--- src/rtl/mem_wb_pipe_if.sv ---
// MEM-to-WB stage bus: MEM-side control/data into the pipe register,
// WB-side fields plus the selected writeback value back out.
interface mem_wb_pipe_if #(
    parameter int DATA_W = 16,
    parameter int REG_W  = 3
);
    logic              stall;
    logic              flush;
    logic              mem_valid;
    logic              mem_regWrite;
    logic [1:0]        mem_memToReg;
    logic [REG_W-1:0]  mem_write_reg;
    logic [DATA_W-1:0] mem_alu_out;
    logic [DATA_W-1:0] mem_pc_plus;
    logic [DATA_W-1:0] mem_read_data;
    logic [DATA_W-1:0] mem_sign_ext_low_bits;
    logic              wb_valid;
    logic              wb_regWrite;
    logic [1:0]        wb_memToReg;
    logic [REG_W-1:0]  wb_write_reg;
    logic [DATA_W-1:0] wb_alu_out;
    logic [DATA_W-1:0] wb_pc_plus;
    logic [DATA_W-1:0] wb_read_data;
    logic [DATA_W-1:0] wb_sign_ext_low_bits;
    logic [DATA_W-1:0] wb_write_data;
    logic              wb_reg_we;

    modport master (
        output stall, flush, mem_valid, mem_regWrite, mem_memToReg, mem_write_reg,
               mem_alu_out, mem_pc_plus, mem_read_data, mem_sign_ext_low_bits,
        input  wb_valid, wb_regWrite, wb_memToReg, wb_write_reg, wb_alu_out,
               wb_pc_plus, wb_read_data, wb_sign_ext_low_bits, wb_write_data, wb_reg_we
    );

    modport slave (
        input  stall, flush, mem_valid, mem_regWrite, mem_memToReg, mem_write_reg,
               mem_alu_out, mem_pc_plus, mem_read_data, mem_sign_ext_low_bits,
        output wb_valid, wb_regWrite, wb_memToReg, wb_write_reg, wb_alu_out,
               wb_pc_plus, wb_read_data, wb_sign_ext_low_bits, wb_write_data, wb_reg_we
    );
endinterface

--- src/rtl/mem_wb_pipe.sv ---
// MEM/WB pipeline stage: registered (BYPASS=0) or pass-through (BYPASS=1),
// with writeback-value mux, qualified write enable and a wrapping retire counter.
module mem_wb_pipe #(
    parameter int DATA_W = 16,
    parameter int REG_W  = 3,
    parameter int BYPASS = 0,
    parameter int CNT_W  = 16
) (
    input  logic             clk,
    input  logic             rst,
    mem_wb_pipe_if.slave     bus,
    output logic [CNT_W-1:0] retire_cnt
);

    typedef struct packed {
        logic              valid;
        logic              reg_write;
        logic [1:0]        mem_to_reg;
        logic [REG_W-1:0]  write_reg;
        logic [DATA_W-1:0] alu_out;
        logic [DATA_W-1:0] pc_plus;
        logic [DATA_W-1:0] read_data;
        logic [DATA_W-1:0] sext;
    } stage_t;

    stage_t           mem_s;
    stage_t           wb_s;
    logic [CNT_W-1:0] cnt_q;
    logic [CNT_W-1:0] cnt_d;

    // Gather the MEM-side fields into one record
    always_comb begin
        mem_s            = '0;
        mem_s.valid      = bus.mem_valid;
        mem_s.reg_write  = bus.mem_regWrite;
        mem_s.mem_to_reg = bus.mem_memToReg;
        mem_s.write_reg  = bus.mem_write_reg;
        mem_s.alu_out    = bus.mem_alu_out;
        mem_s.pc_plus    = bus.mem_pc_plus;
        mem_s.read_data  = bus.mem_read_data;
        mem_s.sext       = bus.mem_sign_ext_low_bits;
    end

    if (BYPASS == 0) begin : g_reg
        stage_t stage_q;
        stage_t stage_d;

        // Next stage contents: flush beats stall beats load
        always_comb begin
            stage_d = stage_q;
            if (bus.flush) begin
                stage_d = '0;
            end else if (bus.stall) begin
                stage_d = stage_q;
            end else begin
                stage_d = mem_s;
            end
        end

        // Stage register
        always_ff @(posedge clk) begin
            if (rst) begin
                stage_q <= '0;
            end else begin
                stage_q <= stage_d;
            end
        end

        // WB side sees only the register, so nothing here depends on stall
        always_comb begin
            wb_s = stage_q;
        end
    end else begin : g_byp
        // Pass-through; flush only cancels the instruction, data still flows
        always_comb begin
            wb_s = mem_s;
            if (bus.flush) begin
                wb_s.valid     = 1'b0;
                wb_s.reg_write = 1'b0;
            end else begin
                wb_s = mem_s;
            end
        end
    end

    // Drive WB-side outputs, writeback mux and qualified write enable
    always_comb begin
        bus.wb_valid             = wb_s.valid;
        bus.wb_regWrite          = wb_s.reg_write;
        bus.wb_memToReg          = wb_s.mem_to_reg;
        bus.wb_write_reg         = wb_s.write_reg;
        bus.wb_alu_out           = wb_s.alu_out;
        bus.wb_pc_plus           = wb_s.pc_plus;
        bus.wb_read_data         = wb_s.read_data;
        bus.wb_sign_ext_low_bits = wb_s.sext;
        bus.wb_reg_we            = wb_s.valid & wb_s.reg_write;
        case (wb_s.mem_to_reg)
            2'd0:    bus.wb_write_data = wb_s.alu_out;
            2'd1:    bus.wb_write_data = wb_s.read_data;
            2'd2:    bus.wb_write_data = wb_s.pc_plus;
            2'd3:    bus.wb_write_data = wb_s.sext;
            default: bus.wb_write_data = wb_s.alu_out;
        endcase
    end

    // An instruction retires when it leaves WB unstalled
    always_comb begin
        if (wb_s.valid && !bus.stall) begin
            cnt_d = cnt_q + {{(CNT_W-1){1'b0}}, 1'b1};
        end else begin
            cnt_d = cnt_q;
        end
    end

    // Retire counter register, wraps freely
    always_ff @(posedge clk) begin
        if (rst) begin
            cnt_q <= '0;
        end else begin
            cnt_q <= cnt_d;
        end
    end

    assign retire_cnt = cnt_q;

endmodule

--- src/flat_wrapper.sv ---
// flat-port wrapper written by rule: the top's interface ports become plain ports
module mem_wb_pipe_flat 
#(
    parameter int DATA_W = 16,
    parameter int REG_W  = 3,
    parameter int BYPASS = 0,
    parameter int CNT_W  = 16
)
  (clk, rst, retire_cnt, bus_stall, bus_flush, bus_mem_valid, bus_mem_regWrite, bus_mem_memToReg, bus_mem_write_reg, bus_mem_alu_out, bus_mem_pc_plus, bus_mem_read_data, bus_mem_sign_ext_low_bits, bus_wb_valid, bus_wb_regWrite, bus_wb_memToReg, bus_wb_write_reg, bus_wb_alu_out, bus_wb_pc_plus, bus_wb_read_data, bus_wb_sign_ext_low_bits, bus_wb_write_data, bus_wb_reg_we);
  mem_wb_pipe_if #(.DATA_W(DATA_W), .REG_W(REG_W)) bus_i ();
  input  logic clk;
  input  logic rst;
  output logic [CNT_W-1:0] retire_cnt;
  input wire logic [$bits(bus_i.stall)-1:0] bus_stall;
  input wire logic [$bits(bus_i.flush)-1:0] bus_flush;
  input wire logic [$bits(bus_i.mem_valid)-1:0] bus_mem_valid;
  input wire logic [$bits(bus_i.mem_regWrite)-1:0] bus_mem_regWrite;
  input wire logic [$bits(bus_i.mem_memToReg)-1:0] bus_mem_memToReg;
  input wire logic [$bits(bus_i.mem_write_reg)-1:0] bus_mem_write_reg;
  input wire logic [$bits(bus_i.mem_alu_out)-1:0] bus_mem_alu_out;
  input wire logic [$bits(bus_i.mem_pc_plus)-1:0] bus_mem_pc_plus;
  input wire logic [$bits(bus_i.mem_read_data)-1:0] bus_mem_read_data;
  input wire logic [$bits(bus_i.mem_sign_ext_low_bits)-1:0] bus_mem_sign_ext_low_bits;
  output wire logic [$bits(bus_i.wb_valid)-1:0] bus_wb_valid;
  output wire logic [$bits(bus_i.wb_regWrite)-1:0] bus_wb_regWrite;
  output wire logic [$bits(bus_i.wb_memToReg)-1:0] bus_wb_memToReg;
  output wire logic [$bits(bus_i.wb_write_reg)-1:0] bus_wb_write_reg;
  output wire logic [$bits(bus_i.wb_alu_out)-1:0] bus_wb_alu_out;
  output wire logic [$bits(bus_i.wb_pc_plus)-1:0] bus_wb_pc_plus;
  output wire logic [$bits(bus_i.wb_read_data)-1:0] bus_wb_read_data;
  output wire logic [$bits(bus_i.wb_sign_ext_low_bits)-1:0] bus_wb_sign_ext_low_bits;
  output wire logic [$bits(bus_i.wb_write_data)-1:0] bus_wb_write_data;
  output wire logic [$bits(bus_i.wb_reg_we)-1:0] bus_wb_reg_we;
  assign bus_i.stall = bus_stall;
  assign bus_i.flush = bus_flush;
  assign bus_i.mem_valid = bus_mem_valid;
  assign bus_i.mem_regWrite = bus_mem_regWrite;
  assign bus_i.mem_memToReg = bus_mem_memToReg;
  assign bus_i.mem_write_reg = bus_mem_write_reg;
  assign bus_i.mem_alu_out = bus_mem_alu_out;
  assign bus_i.mem_pc_plus = bus_mem_pc_plus;
  assign bus_i.mem_read_data = bus_mem_read_data;
  assign bus_i.mem_sign_ext_low_bits = bus_mem_sign_ext_low_bits;
  assign bus_wb_valid = bus_i.wb_valid;
  assign bus_wb_regWrite = bus_i.wb_regWrite;
  assign bus_wb_memToReg = bus_i.wb_memToReg;
  assign bus_wb_write_reg = bus_i.wb_write_reg;
  assign bus_wb_alu_out = bus_i.wb_alu_out;
  assign bus_wb_pc_plus = bus_i.wb_pc_plus;
  assign bus_wb_read_data = bus_i.wb_read_data;
  assign bus_wb_sign_ext_low_bits = bus_i.wb_sign_ext_low_bits;
  assign bus_wb_write_data = bus_i.wb_write_data;
  assign bus_wb_reg_we = bus_i.wb_reg_we;
  mem_wb_pipe #(.DATA_W(DATA_W), .REG_W(REG_W), .BYPASS(BYPASS), .CNT_W(CNT_W)) u_core (.clk(clk), .rst(rst), .bus(bus_i), .retire_cnt(retire_cnt));
endmodule
--- config.mk ---
export PLATFORM = ihp-sg13g2
export DESIGN_NAME = mem_wb_pipe_flat
export DESIGN_NICKNAME = d
export VERILOG_FILES = /design/src/rtl/mem_wb_pipe_if.sv /design/src/rtl/mem_wb_pipe.sv /design/src/flat_wrapper.sv
export SDC_FILE = /design/constraint.sdc
export NUM_CORES = 1
export LEC_CHECK = 0
export ABC_AREA = 1
export BUFFER_PORTS_ARGS = -buffer_cell sg13g2_buf_4
export CELL_PAD_IN_SITES_DETAIL_PLACEMENT = 1
export CELL_PAD_IN_SITES_GLOBAL_PLACEMENT = 2
export CORE_MARGIN = 25
export CORE_UTILIZATION = 32
export DETAILED_ROUTE_END_ITERATION = 8
export PLACE_DENSITY_LB_ADDON = 0.1
export SLEW_MARGIN = 20
export SYNTH_ARGS = -nofsm -noshare
export SYNTH_HDL_FRONTEND = slang
export SYNTH_SLANG_ARGS = --single-unit
--- constraint.sdc ---
create_clock -name clk -period 2.35 [get_ports clk]
set_clock_uncertainty 0.15 [all_clocks]
set_input_delay 0.1175 -clock clk [delete_from_list [all_inputs] [get_ports clk]]
set_output_delay 0.1175 -clock clk [all_outputs]
set_load 0.02 [all_outputs]
==> results of run 1 <==
-- metal layers --
layer,global-route usage,part of all wire,vias to the layer above
Metal5,0,0,-
Metal4,0,0.0090,0
Metal3,0.118,0.42,38
Metal2,0.215,0.58,1871
Metal1,-,-,2261
-- kinds of logic (layout without fill, tap and decap cells) --
family          after synthesis  after routing  synth area share
simple gates                 77             77            0.0890
other cells                   1             87           0.00101
compound gates              174            174             0.226
flops                        87             87             0.590
buf+inv                     114            414            0.0937
-- critical path, stage by stage --
cell                  delay (ps)
sg13g2_dlygate4sd3_1         360
sg13g2_buf_4                  80
sg13g2_inv_4                  50
sg13g2_nand2_2                60
sg13g2_nor2_2                100
sg13g2_nand4_1               190
sg13g2_nor3_2                160
sg13g2_nand4_1               230
sg13g2_nor3_2                170
sg13g2_nand3_1               150
sg13g2_nand2b_1               70
sg13g2_nor2b_1                90
-- worst max path at each step --
stage                        startpoint                    end  slack, ps  cells past startpoint
global placement    u_core.bus.wb_valid  u_core.retire_cnt[15]        700                      9
floorplan           u_core.bus.wb_valid  u_core.retire_cnt[15]        800                      9
global route                  bus_stall  u_core.retire_cnt[15]        370                     12
detailed placement  u_core.bus.wb_valid  u_core.retire_cnt[15]        570                      9
finish                        bus_stall  u_core.retire_cnt[15]        540                     12
CTS                           bus_stall  u_core.retire_cnt[15]        530                     12
-- final cells by class --
class,count,area (um2)
Fill cell,1445,9450
Sequential cell,87,4260
Timing Repair Buffer,302,4190
Multi-Input combinational cell,251,2280
Clock buffer,17,749
Tie cell,87,631
Inverter,86,474
Clock inverter,9,49.0
-- layout by cell type, fill, tap and decap left out --
| cell | instances |
|---|---|
| sg13g2_buf_4 | 178 |
| sg13g2_buf_1 | 46 |
| sg13g2_dfrbpq_1 | 87 |
| sg13g2_tiehi | 87 |
| sg13g2_inv_1 | 94 |
| sg13g2_buf_8 | 1 |
| sg13g2_dlygate4sd3_1 | 78 |
| sg13g2_a21oi_1 | 72 |
| sg13g2_nor3_2 | 2 |
| sg13g2_inv_4 | 1 |
| sg13g2_a22oi_1 | 30 |
| sg13g2_nand2_1 | 29 |
| sg13g2_nor2_2 | 2 |
| sg13g2_nand3_1 | 1 |
| sg13g2_buf_16 | 16 |
| sg13g2_o21ai_1 | 72 |
| sg13g2_nor2b_1 | 6 |
| sg13g2_nor2_1 | 17 |
| sg13g2_nand2b_1 | 1 |
| sg13g2_nand2_2 | 1 |
| sg13g2_nand4_1 | 4 |
| sg13g2_nor3_1 | 14 |
-- Yosys cell counts, drive strengths merged --
master	count
a21oi	72
a22oi	30
buf	28
dfrbpq	87
inv	86
nand2	30
nand2b	1
nand3	1
nand4	4
nor2	19
nor2b	6
nor3	16
o21ai	72
tiehi	1
-- where the power goes --
group,internal (mW),switching [mW],total [mW]
Combinational,0.218,0.184,0.402
Sequential,2.06,0.0311,2.10
Clock,1.03,0.481,1.51
Total,3.31,0.697,4.01
-- timing repair --
action	CTS	global route
resized for setup	0	0
endpoints found under the hold margin	80	0
hold buffers	78	0
==> metrics.cfg, run 1 <==
[routing]
average_wire_length_per_cell_after_detail_routing_um=28.4
vias_per_cell=4.97
dr.pass1.iters=4
routed-wl-metal4_um=215
detail_route.drc_violations=0
metal3_wirelength_mm=9.89
final_wl_mm=23.8
postRouteAntennaNets=0
metal2Wirelength_mm=13.7
detail_route.iter0.violations=165
num_vias=4170

[placement]
dpl-instance-area_mm2=0.0106
placement.io_buffers=178
globalplace.congestion=0.576
hpwl_after_dpl_mm=18.9
dp.cells=735
place_ws_ps=565

[finish]
final-instance-count-excl-fill=839
postLayoutCoreUtil=0.572
final_nets=907
area.growth.synth_to_final_pct=74.9
diodes=0
design_area_final_mm2=0.0126
final_layout_size_suffix_gt1_frac=0.240

[timing]
max_slew_headroom=0.861
finalHoldViolations=0
totalNegativeSetupSlack_ps=0
final.hold.worst_slack_ps=142
layout_min_cycle_time_ps=1810
final-max-slew-violation-count=0
worst_pin_slew_ps=348
grt_setup_unrepaired=false
final_critical_path_share_of_the_clock_period=0.769
max_clock_freq_mhz=554
max_fanout_violation_count=1
timing.final.setup_violations=0
final.setup.worst_slack_ps=543

[synthesis]
syn_area_per_cell_um2=15.9
synth_sequential_area_ratio=0.590
share_of_the_synthesized_area_in_the_top_cell_type=0.590
yosys_register_bits=87
synth.top_cells.by_area=sg13g2_dfrbpq_1, sg13g2_a21oi_1, sg13g2_o21ai_1, sg13g2_inv_1, sg13g2_a22oi_1
postSynthCellCount=453
synth_top_area_cell=sg13g2_dfrbpq_1
ys_warn_count=1
synth_cell_types=18
mappedNetlistArea_mm2=0.00722

[floorplan]
boundaryPins=179
chipWidth_um=200
nWellTaps=0
initial_utilization=0.327
design.core.area_mm2=0.0221
fp-row-count=39
die_h_um=200
die_area_mm2=0.0401

[pwr]
max_rail_drop_vdd_v=0.00401
pwr_density_cell_mw_per_mm2=317
overall_power_of_the_completed_layout_mw=4.01
total_leakage_power_nw=628

[critical_path]
critPathCaptureType=register
worst-path-max-fanout=8
cell_depth_of_the_worst_flop_to_flop_path=9
timing.critical_path.from_type=input port
wp_data_arrival_ps=1840
r2r_slack_ps=590
r2r_end=u_core.retire_cnt[15]
criticalPathCategory=input port to register
cp_data_required_time_ps=2380
critical_path.reg2reg.startpoint=u_core.bus.wb_valid

[cts]
cts.htree.levels=4
cts.root.buffer_cell=sg13g2_buf_8
ctsLongestPathBuffers=2
clk_pin_slew_worst_paths_ps=30
clk-insertion-delay-late_ps=300
postCtsSetupRepairBufs=0
cts_tree=done
cts_buffers=17
cts.sink_count=87

[global_route]
number_of_global_route_vias_before_repair=4491
grt_start_max_net_pins=17
grt_pass1_wl_mm=34.7
grt.overflow.total=0
gr-usage-all-layers=0.0806
initial_antenna_violation_count=0

[worst_hold_path]
min_path_cells=5
hp-start=bus_flush
min_to=u_core.bus.wb_pc_plus[15]
hold_path_class=input port to register

[run]
drv_cap=0

[outcome]
violations=max-fanout violations
run_status=complete, but fails checks

No activity file was read; power rests on OpenSTA's default activity.
==> inputs of run 2 (changes only) <==
ABC_AREA = 0   (was 1)
CORE_UTILIZATION = 29   (was 32)
clock period = 1.5 ns   (was 2.35 ns; I/O delays follow)
==> run 2 against run 1 <==
Effect of this change: the run still ends with max-fanout violations unresolved; area after synthesis up 6.3%; sequential cell count did not move; design area up 3.0%; synthesized cell count shrank 6.6%; die area increased by 13%; utilization is 6.7 points lower; hold slack worse by 130 ps; first-iteration DRC count shrank 15%; combinational power up 48%; register-to-register slack got worse by 400 ps; largest cell class unchanged; highest routed layer unchanged.
==> metrics.cfg, run 2 <==
[routing]
postRouteAntennaNets=0
detail_route.iter0.violations=141
final_wl_mm=23.1
detail_route.drc_violations=0
dr.pass1.iters=4
num_vias=4051
vias_per_cell=5.04
average_wire_length_per_cell_after_detail_routing_um=28.7

[synthesis]
ys_top_cells_by_count=sg13g2_dfrbpq_1, sg13g2_a21oi_1, sg13g2_nand2_1
synth_cell_types=25
syn_area_per_cell_um2=18.1
synth_sequential_area_ratio=0.555
synthMostInstantiatedCell=sg13g2_dfrbpq_1
synth_ff_type=sg13g2_dfrbpq_1
postSynthCellCount=423
mappedNetlistArea_mm2=0.00767
ys_warn_count=1
synth_top_area_cell=sg13g2_dfrbpq_1
yosys_register_bits=87
share_of_the_synthesized_area_in_the_top_cell_type=0.555
synth.top_cells.by_area=sg13g2_dfrbpq_1, sg13g2_a21oi_1, sg13g2_nand2b_1, sg13g2_mux4_1, sg13g2_nand2_1

[finish]
final-instance-count-excl-fill=803
layout.cells.most_common=sg13g2_buf_4
postLayoutCoreUtil=0.505
final_nets=871
final_cell_mix=sg13g2_buf_4, sg13g2_tiehi, sg13g2_dfrbpq_1
area.growth.synth_to_final_pct=69.5
final_layout_size_suffix_gt1_frac=0.253
diodes=0

[timing]
final.setup.worst_slack_ps=158
final_critical_path_share_of_the_clock_period=0.895
max_fanout_violation_count=1
timing.final.setup_violations=0
max_clock_freq_mhz=745
layout_min_cycle_time_ps=1340
totalNegativeSetupSlack_ps=0
finalHoldViolations=0
final-max-slew-violation-count=0
grt_setup_unrepaired=false
max_slew_headroom=0.892
worst_pin_slew_ps=272

[global_route]
grt_start_max_net_pins=17
initial_antenna_violation_count=0
grt_pass1_wl_mm=34.4
grt.overflow.total=0
gr-usage-all-layers=0.0690
number_of_global_route_vias_before_repair=4479

[floorplan]
chipWidth_um=213
nWellTaps=0
design.core.area_mm2=0.0258
die_h_um=213
initial_utilization=0.298
boundaryPins=179
fp-row-count=42
die_area_mm2=0.0452

[pwr]
overall_power_of_the_completed_layout_mw=6.21
total_leakage_power_nw=838
pwr_density_cell_mw_per_mm2=477
max_rail_drop_vdd_v=0.00314

[critical_path]
cp_data_required_time_ps=1270
critPathCaptureType=output pin
timing.critical_path.from_type=register
wp_data_arrival_ps=1120
criticalPathCategory=register to output pin
cp-startpoint=u_core.bus.wb_memToReg[1]
cell_depth_of_the_worst_flop_to_flop_path=6
list_of_cells_traversed_by_the_critical_path=buf_4 -> mux4_1 -> buf_4
path_common_cell=sg13g2_buf_4
worst-path-max-fanout=6
critical_path.reg2reg.startpoint=u_core.bus.wb_valid
critical_path.slowest_cell=sg13g2_dfrbpq_2
crit_path_max_incr_delay_ps=280

[worst_hold_path]
min_path_cells=3
hp-start=bus_flush
hold_path_class=input port to register

[cts]
cts_buffers=17
cts.root.buffer_cell=sg13g2_buf_8
ctsLongestPathBuffers=2
clk_pin_slew_worst_paths_ps=30
clk-insertion-delay-late_ps=290
cts_tree=done
cts.htree.levels=4
cts.sink_count=87

[placement]
globalplace.congestion=0.569
dp.cells=704
placement.io_buffers=178
hpwl_after_dpl_mm=18.3
place_ws_ps=190

[outcome]
violations=max-fanout violations
run_status=complete, but fails checks

[run]
drv_cap=0

-- run 2: cell count changes in the layout (fill, tap and decap cells not counted), sizes merged, moves of 14 or more --
cell / delta
mux4: +16
nor3: -14
a22oi: -30
o21ai: -63
nand2b: +70
nand2: +47
inv: -80
-- run 2: critical path, delay by kind of cell, from the launching register on --
kind | cells | cell delay [ps]
buffers and inverters | 2 | 290
DFF | 1 | 280
muxes | 1 | 260
-- run 2: repair_timing --
| item | CTS | global route |
|---|---|---|
| resized for setup | 1 | 0 |
| endpoints found under the hold margin | 86 | 0 |
| setup buffers | 0 | 0 |
| hold buffers | 73 | 0 |
| endpoints found under the setup margin | 1 | 0 |
-- run 2: path summary, 6_finish.rpt --
check | to | slack, ps
max | bus_wb_write_data[0] | 160
min | u_core.bus.wb_alu_out[11] | 9
max reg2reg | u_core.retire_cnt[14] | 190
min reg2reg | u_core.bus.wb_write_reg[0] | 150
-- run 2: cells by family after synthesis --
kind of cell | share of synthesized area
simple gates | 0.204
compound gates | 0.105
flops | 0.555
buf+inv | 0.0404
mux | 0.0842
xor+xnor | 0.00946
other cells | 0.000946
-- run 2: routing by layer --
layer   vias up  GRT usage  wire length, um  share of wire
Metal5        -          0                0              0
Metal4        0   0.000583              356          0.015
Metal3       41      0.109            10200           0.44
Metal2     1821      0.173            12500           0.54
Metal1     2189          -                -              -
-- run 2: final cells by class --
type	instances	area, um2
clock buffers	17	749
tie cells	87	631
clock inverters	9	49.0
inverters	6	32.7
fillers	1705	12800
flip-flops and latches	87	4260
repair buffers	301	4180
multi-input cells	296	3100
-- run 2: report_power, final --
part	internal [mW]	total, mW	switching (mW)
sequential	3.21	3.25	0.0351
combinational	0.360	0.594	0.233
clock	1.61	2.37	0.754
-- run 2: metrics by stage --
stage	cell area (um2)	hold slack [ps]
global placement	11000	85.1
CTS	13000	23.9
floorplan	8300	38.2
global route	13000	53.6
detailed placement	11000	87.9
finish	13000	9.26
==> inputs of run 3 (changes only) <==
CORE_MARGIN = 24   (was 25)
CORE_UTILIZATION = 34   (was 29)
HOLD_SLACK_MARGIN = 0.02   (was default)
clock period = 1.65 ns   (was 1.5 ns; I/O delays follow)
==> run 3 against run 2 <==
Effect of this change: utilization grew 8.8 points; non-clock buffer count grew 7; hold slack gained 130 ps; via count grew 1.4%; clock power shrank 9.3%; global-route usage grew 1.1 points; register-to-register slack gained 140 ps; the flow still finishes with violations (max-fanout violations); sequential share of layout area shrank 0.32 points; largest cell class is now non-clock buffers.
==> metrics.cfg, run 3 (same netlist as run 2, synthesis figures left out) <==
[outcome]
run_status=complete, but fails checks
violations=max-fanout violations

[timing]
max_fanout_violation_count=1
totalNegativeSetupSlack_ps=0
final-max-slew-violation-count=0
max_slew_headroom=0.893
layout_min_cycle_time_ps=1550
final_critical_path_share_of_the_clock_period=0.937
final.hold.worst_slack_ps=143
max_clock_freq_mhz=647
grt_setup_unrepaired=false
finalHoldViolations=0
timing.final.setup_violations=0
worst_pin_slew_ps=269

[routing]
dr.pass1.iters=4
detail_route.drc_violations=0
vias_per_cell=5.07
postRouteAntennaNets=0
final_wl_mm=23.3
detail_route.iter0.violations=179
num_vias=4109
average_wire_length_per_cell_after_detail_routing_um=28.7

[global_route]
gr-usage-all-layers=0.0803
initial_antenna_violation_count=0
number_of_global_route_vias_before_repair=4672
grt.overflow.total=0
grt_start_max_net_pins=17
grt_pass1_wl_mm=35.1

[finish]
postLayoutCoreUtil=0.593
final_cell_mix=sg13g2_buf_4, sg13g2_dfrbpq_1, sg13g2_tiehi
diodes=0
nFillCells=1396
area.growth.synth_to_final_pct=71.0
final_layout_size_suffix_gt1_frac=0.248
final-instance-count-excl-fill=810
layout.cells.most_common=sg13g2_buf_4
final_nets=878

[critical_path]
cp_data_required_time_ps=1680
crit_path_max_incr_delay_ps=390
list_of_cells_traversed_by_the_critical_path=dlygate4sd3_1 -> buf_4 -> buf_1 -> nand2b_1 -> dlygate4sd3_1 -> a21oi_1 -> dlygate4sd3_1
path_common_cell=sg13g2_dlygate4sd3_1
worst-path-max-fanout=8
critPathCaptureType=register
timing.critical_path.from_type=input port
criticalPathCategory=input port to register
wp_data_arrival_ps=1580
critical_path.slowest_cell=sg13g2_dlygate4sd3_1

[cts]
clk-insertion-delay-late_ps=300
clk_pin_slew_worst_paths_ps=30
cts_tree=done
cts.htree.levels=4
cts_buffers=17
cts.root.buffer_cell=sg13g2_buf_8
ctsLongestPathBuffers=2
cts.sink_count=87

[pwr]
pwr_density_cell_mw_per_mm2=430
power.share.combinational=0.097
clockPowerShare=0.380
swShare=0.164
cellInternalPower_mw=4.72
power.sequential.fraction=0.523
max_rail_drop_vdd_v=0.00565
total_leakage_power_nw=611
switchingPower_mw=0.927

[worst_hold_path]
hold_path_class=input port to register

[floorplan]
fp-row-count=39
design.core.area_mm2=0.0221
die_h_um=198
chipWidth_um=198
initial_utilization=0.347
boundaryPins=179
nWellTaps=0
die_area_mm2=0.0393

[placement]
globalplace.congestion=0.572
dp.cells=699
hpwl_after_dpl_mm=18.1
placement.io_buffers=178

[run]
drv_cap=0

==> run 3: cell types whose count changed in the layout (fill, tap and decap cells not counted), sizes merged <==
cell / change
dlygate4sd3: +12
buf: -5
==> run 3: worst max-delay path, delay by kind of cell <==
kind | cells | cell delay (ps)
AOI/OAI and AO/OA | 1 | 70
buffers and inverters | 5 | 1330
and+or+nand+nor | 1 | 90
==> run 3: timing repair <==
item                                    in CTS  in global routing
gates resized for setup                      0                  1
hold buffers                                85                  0
endpoints found under the hold margin       86                  0
endpoints found under the setup margin       0                  3
setup buffers                                0                  0
==> run 3: path summary, 6_finish.rpt <==
| kind | start | to | slack, ps | depth (start not counted) |
|---|---|---|---|---|
| worst max-delay path | bus_stall | u_core.bus.wb_write_reg[1] | 100 | 7 |
| worst max register to register | u_core.bus.wb_valid | u_core.retire_cnt[10] | 330 | 6 |
| worst min register to register | u_core.bus.wb_sign_ext_low_bits[15] | u_core.bus.wb_sign_ext_low_bits[15] | 170 | 2 |
| worst min-delay path | bus_flush | u_core.bus.wb_sign_ext_low_bits[12] | 140 | 4 |
==> run 3: stage by stage <==
step | total power [mW] | worst slack [ps] | instance area, um2
floorplan | 3.16 | 448 | 8300
global placement | 3.39 | 402 | 10900
detailed placement | 3.39 | 314 | 10900
CTS | 5.69 | 82.7 | 13100
global route | 5.82 | 31.8 | 13100
finish | 5.65 | 103 | 13100
==> run 3: cell type report <==
type / instances / area [um2] / share of cell area
clock inverter: 9 / 49.0 / 0.00373
clock buffer: 17 / 749 / 0.0571
tie: 87 / 631 / 0.0481
multi-input combinational: 296 / 3100 / 0.236
inverter: 6 / 32.7 / 0.00249
sequential: 87 / 4260 / 0.325
timing repair buffer: 308 / 4310 / 0.328
==> run 3: power groups by stage <==
stage          Sequential [mW]  Clock (mW)  Combinational, mW
2_1_floorplan             2.99           0              0.171
3_3_place_gp              2.98           0              0.411
3_5_place_dp              2.98           0              0.418
4_1_cts                   2.95        2.19              0.546
5_1_grt                   2.95        2.27              0.593
6_report                  2.95        2.15              0.548
==> run 3: metal layers <==
layer | global-route usage | vias up | routed length, um
Metal1 | - | 2202 | -
Metal2 | 0.212 | 1878 | 13500
Metal3 | 0.119 | 25 | 9620
Metal4 | 0 | 4 | 92
Metal5 | 0 | - | 48
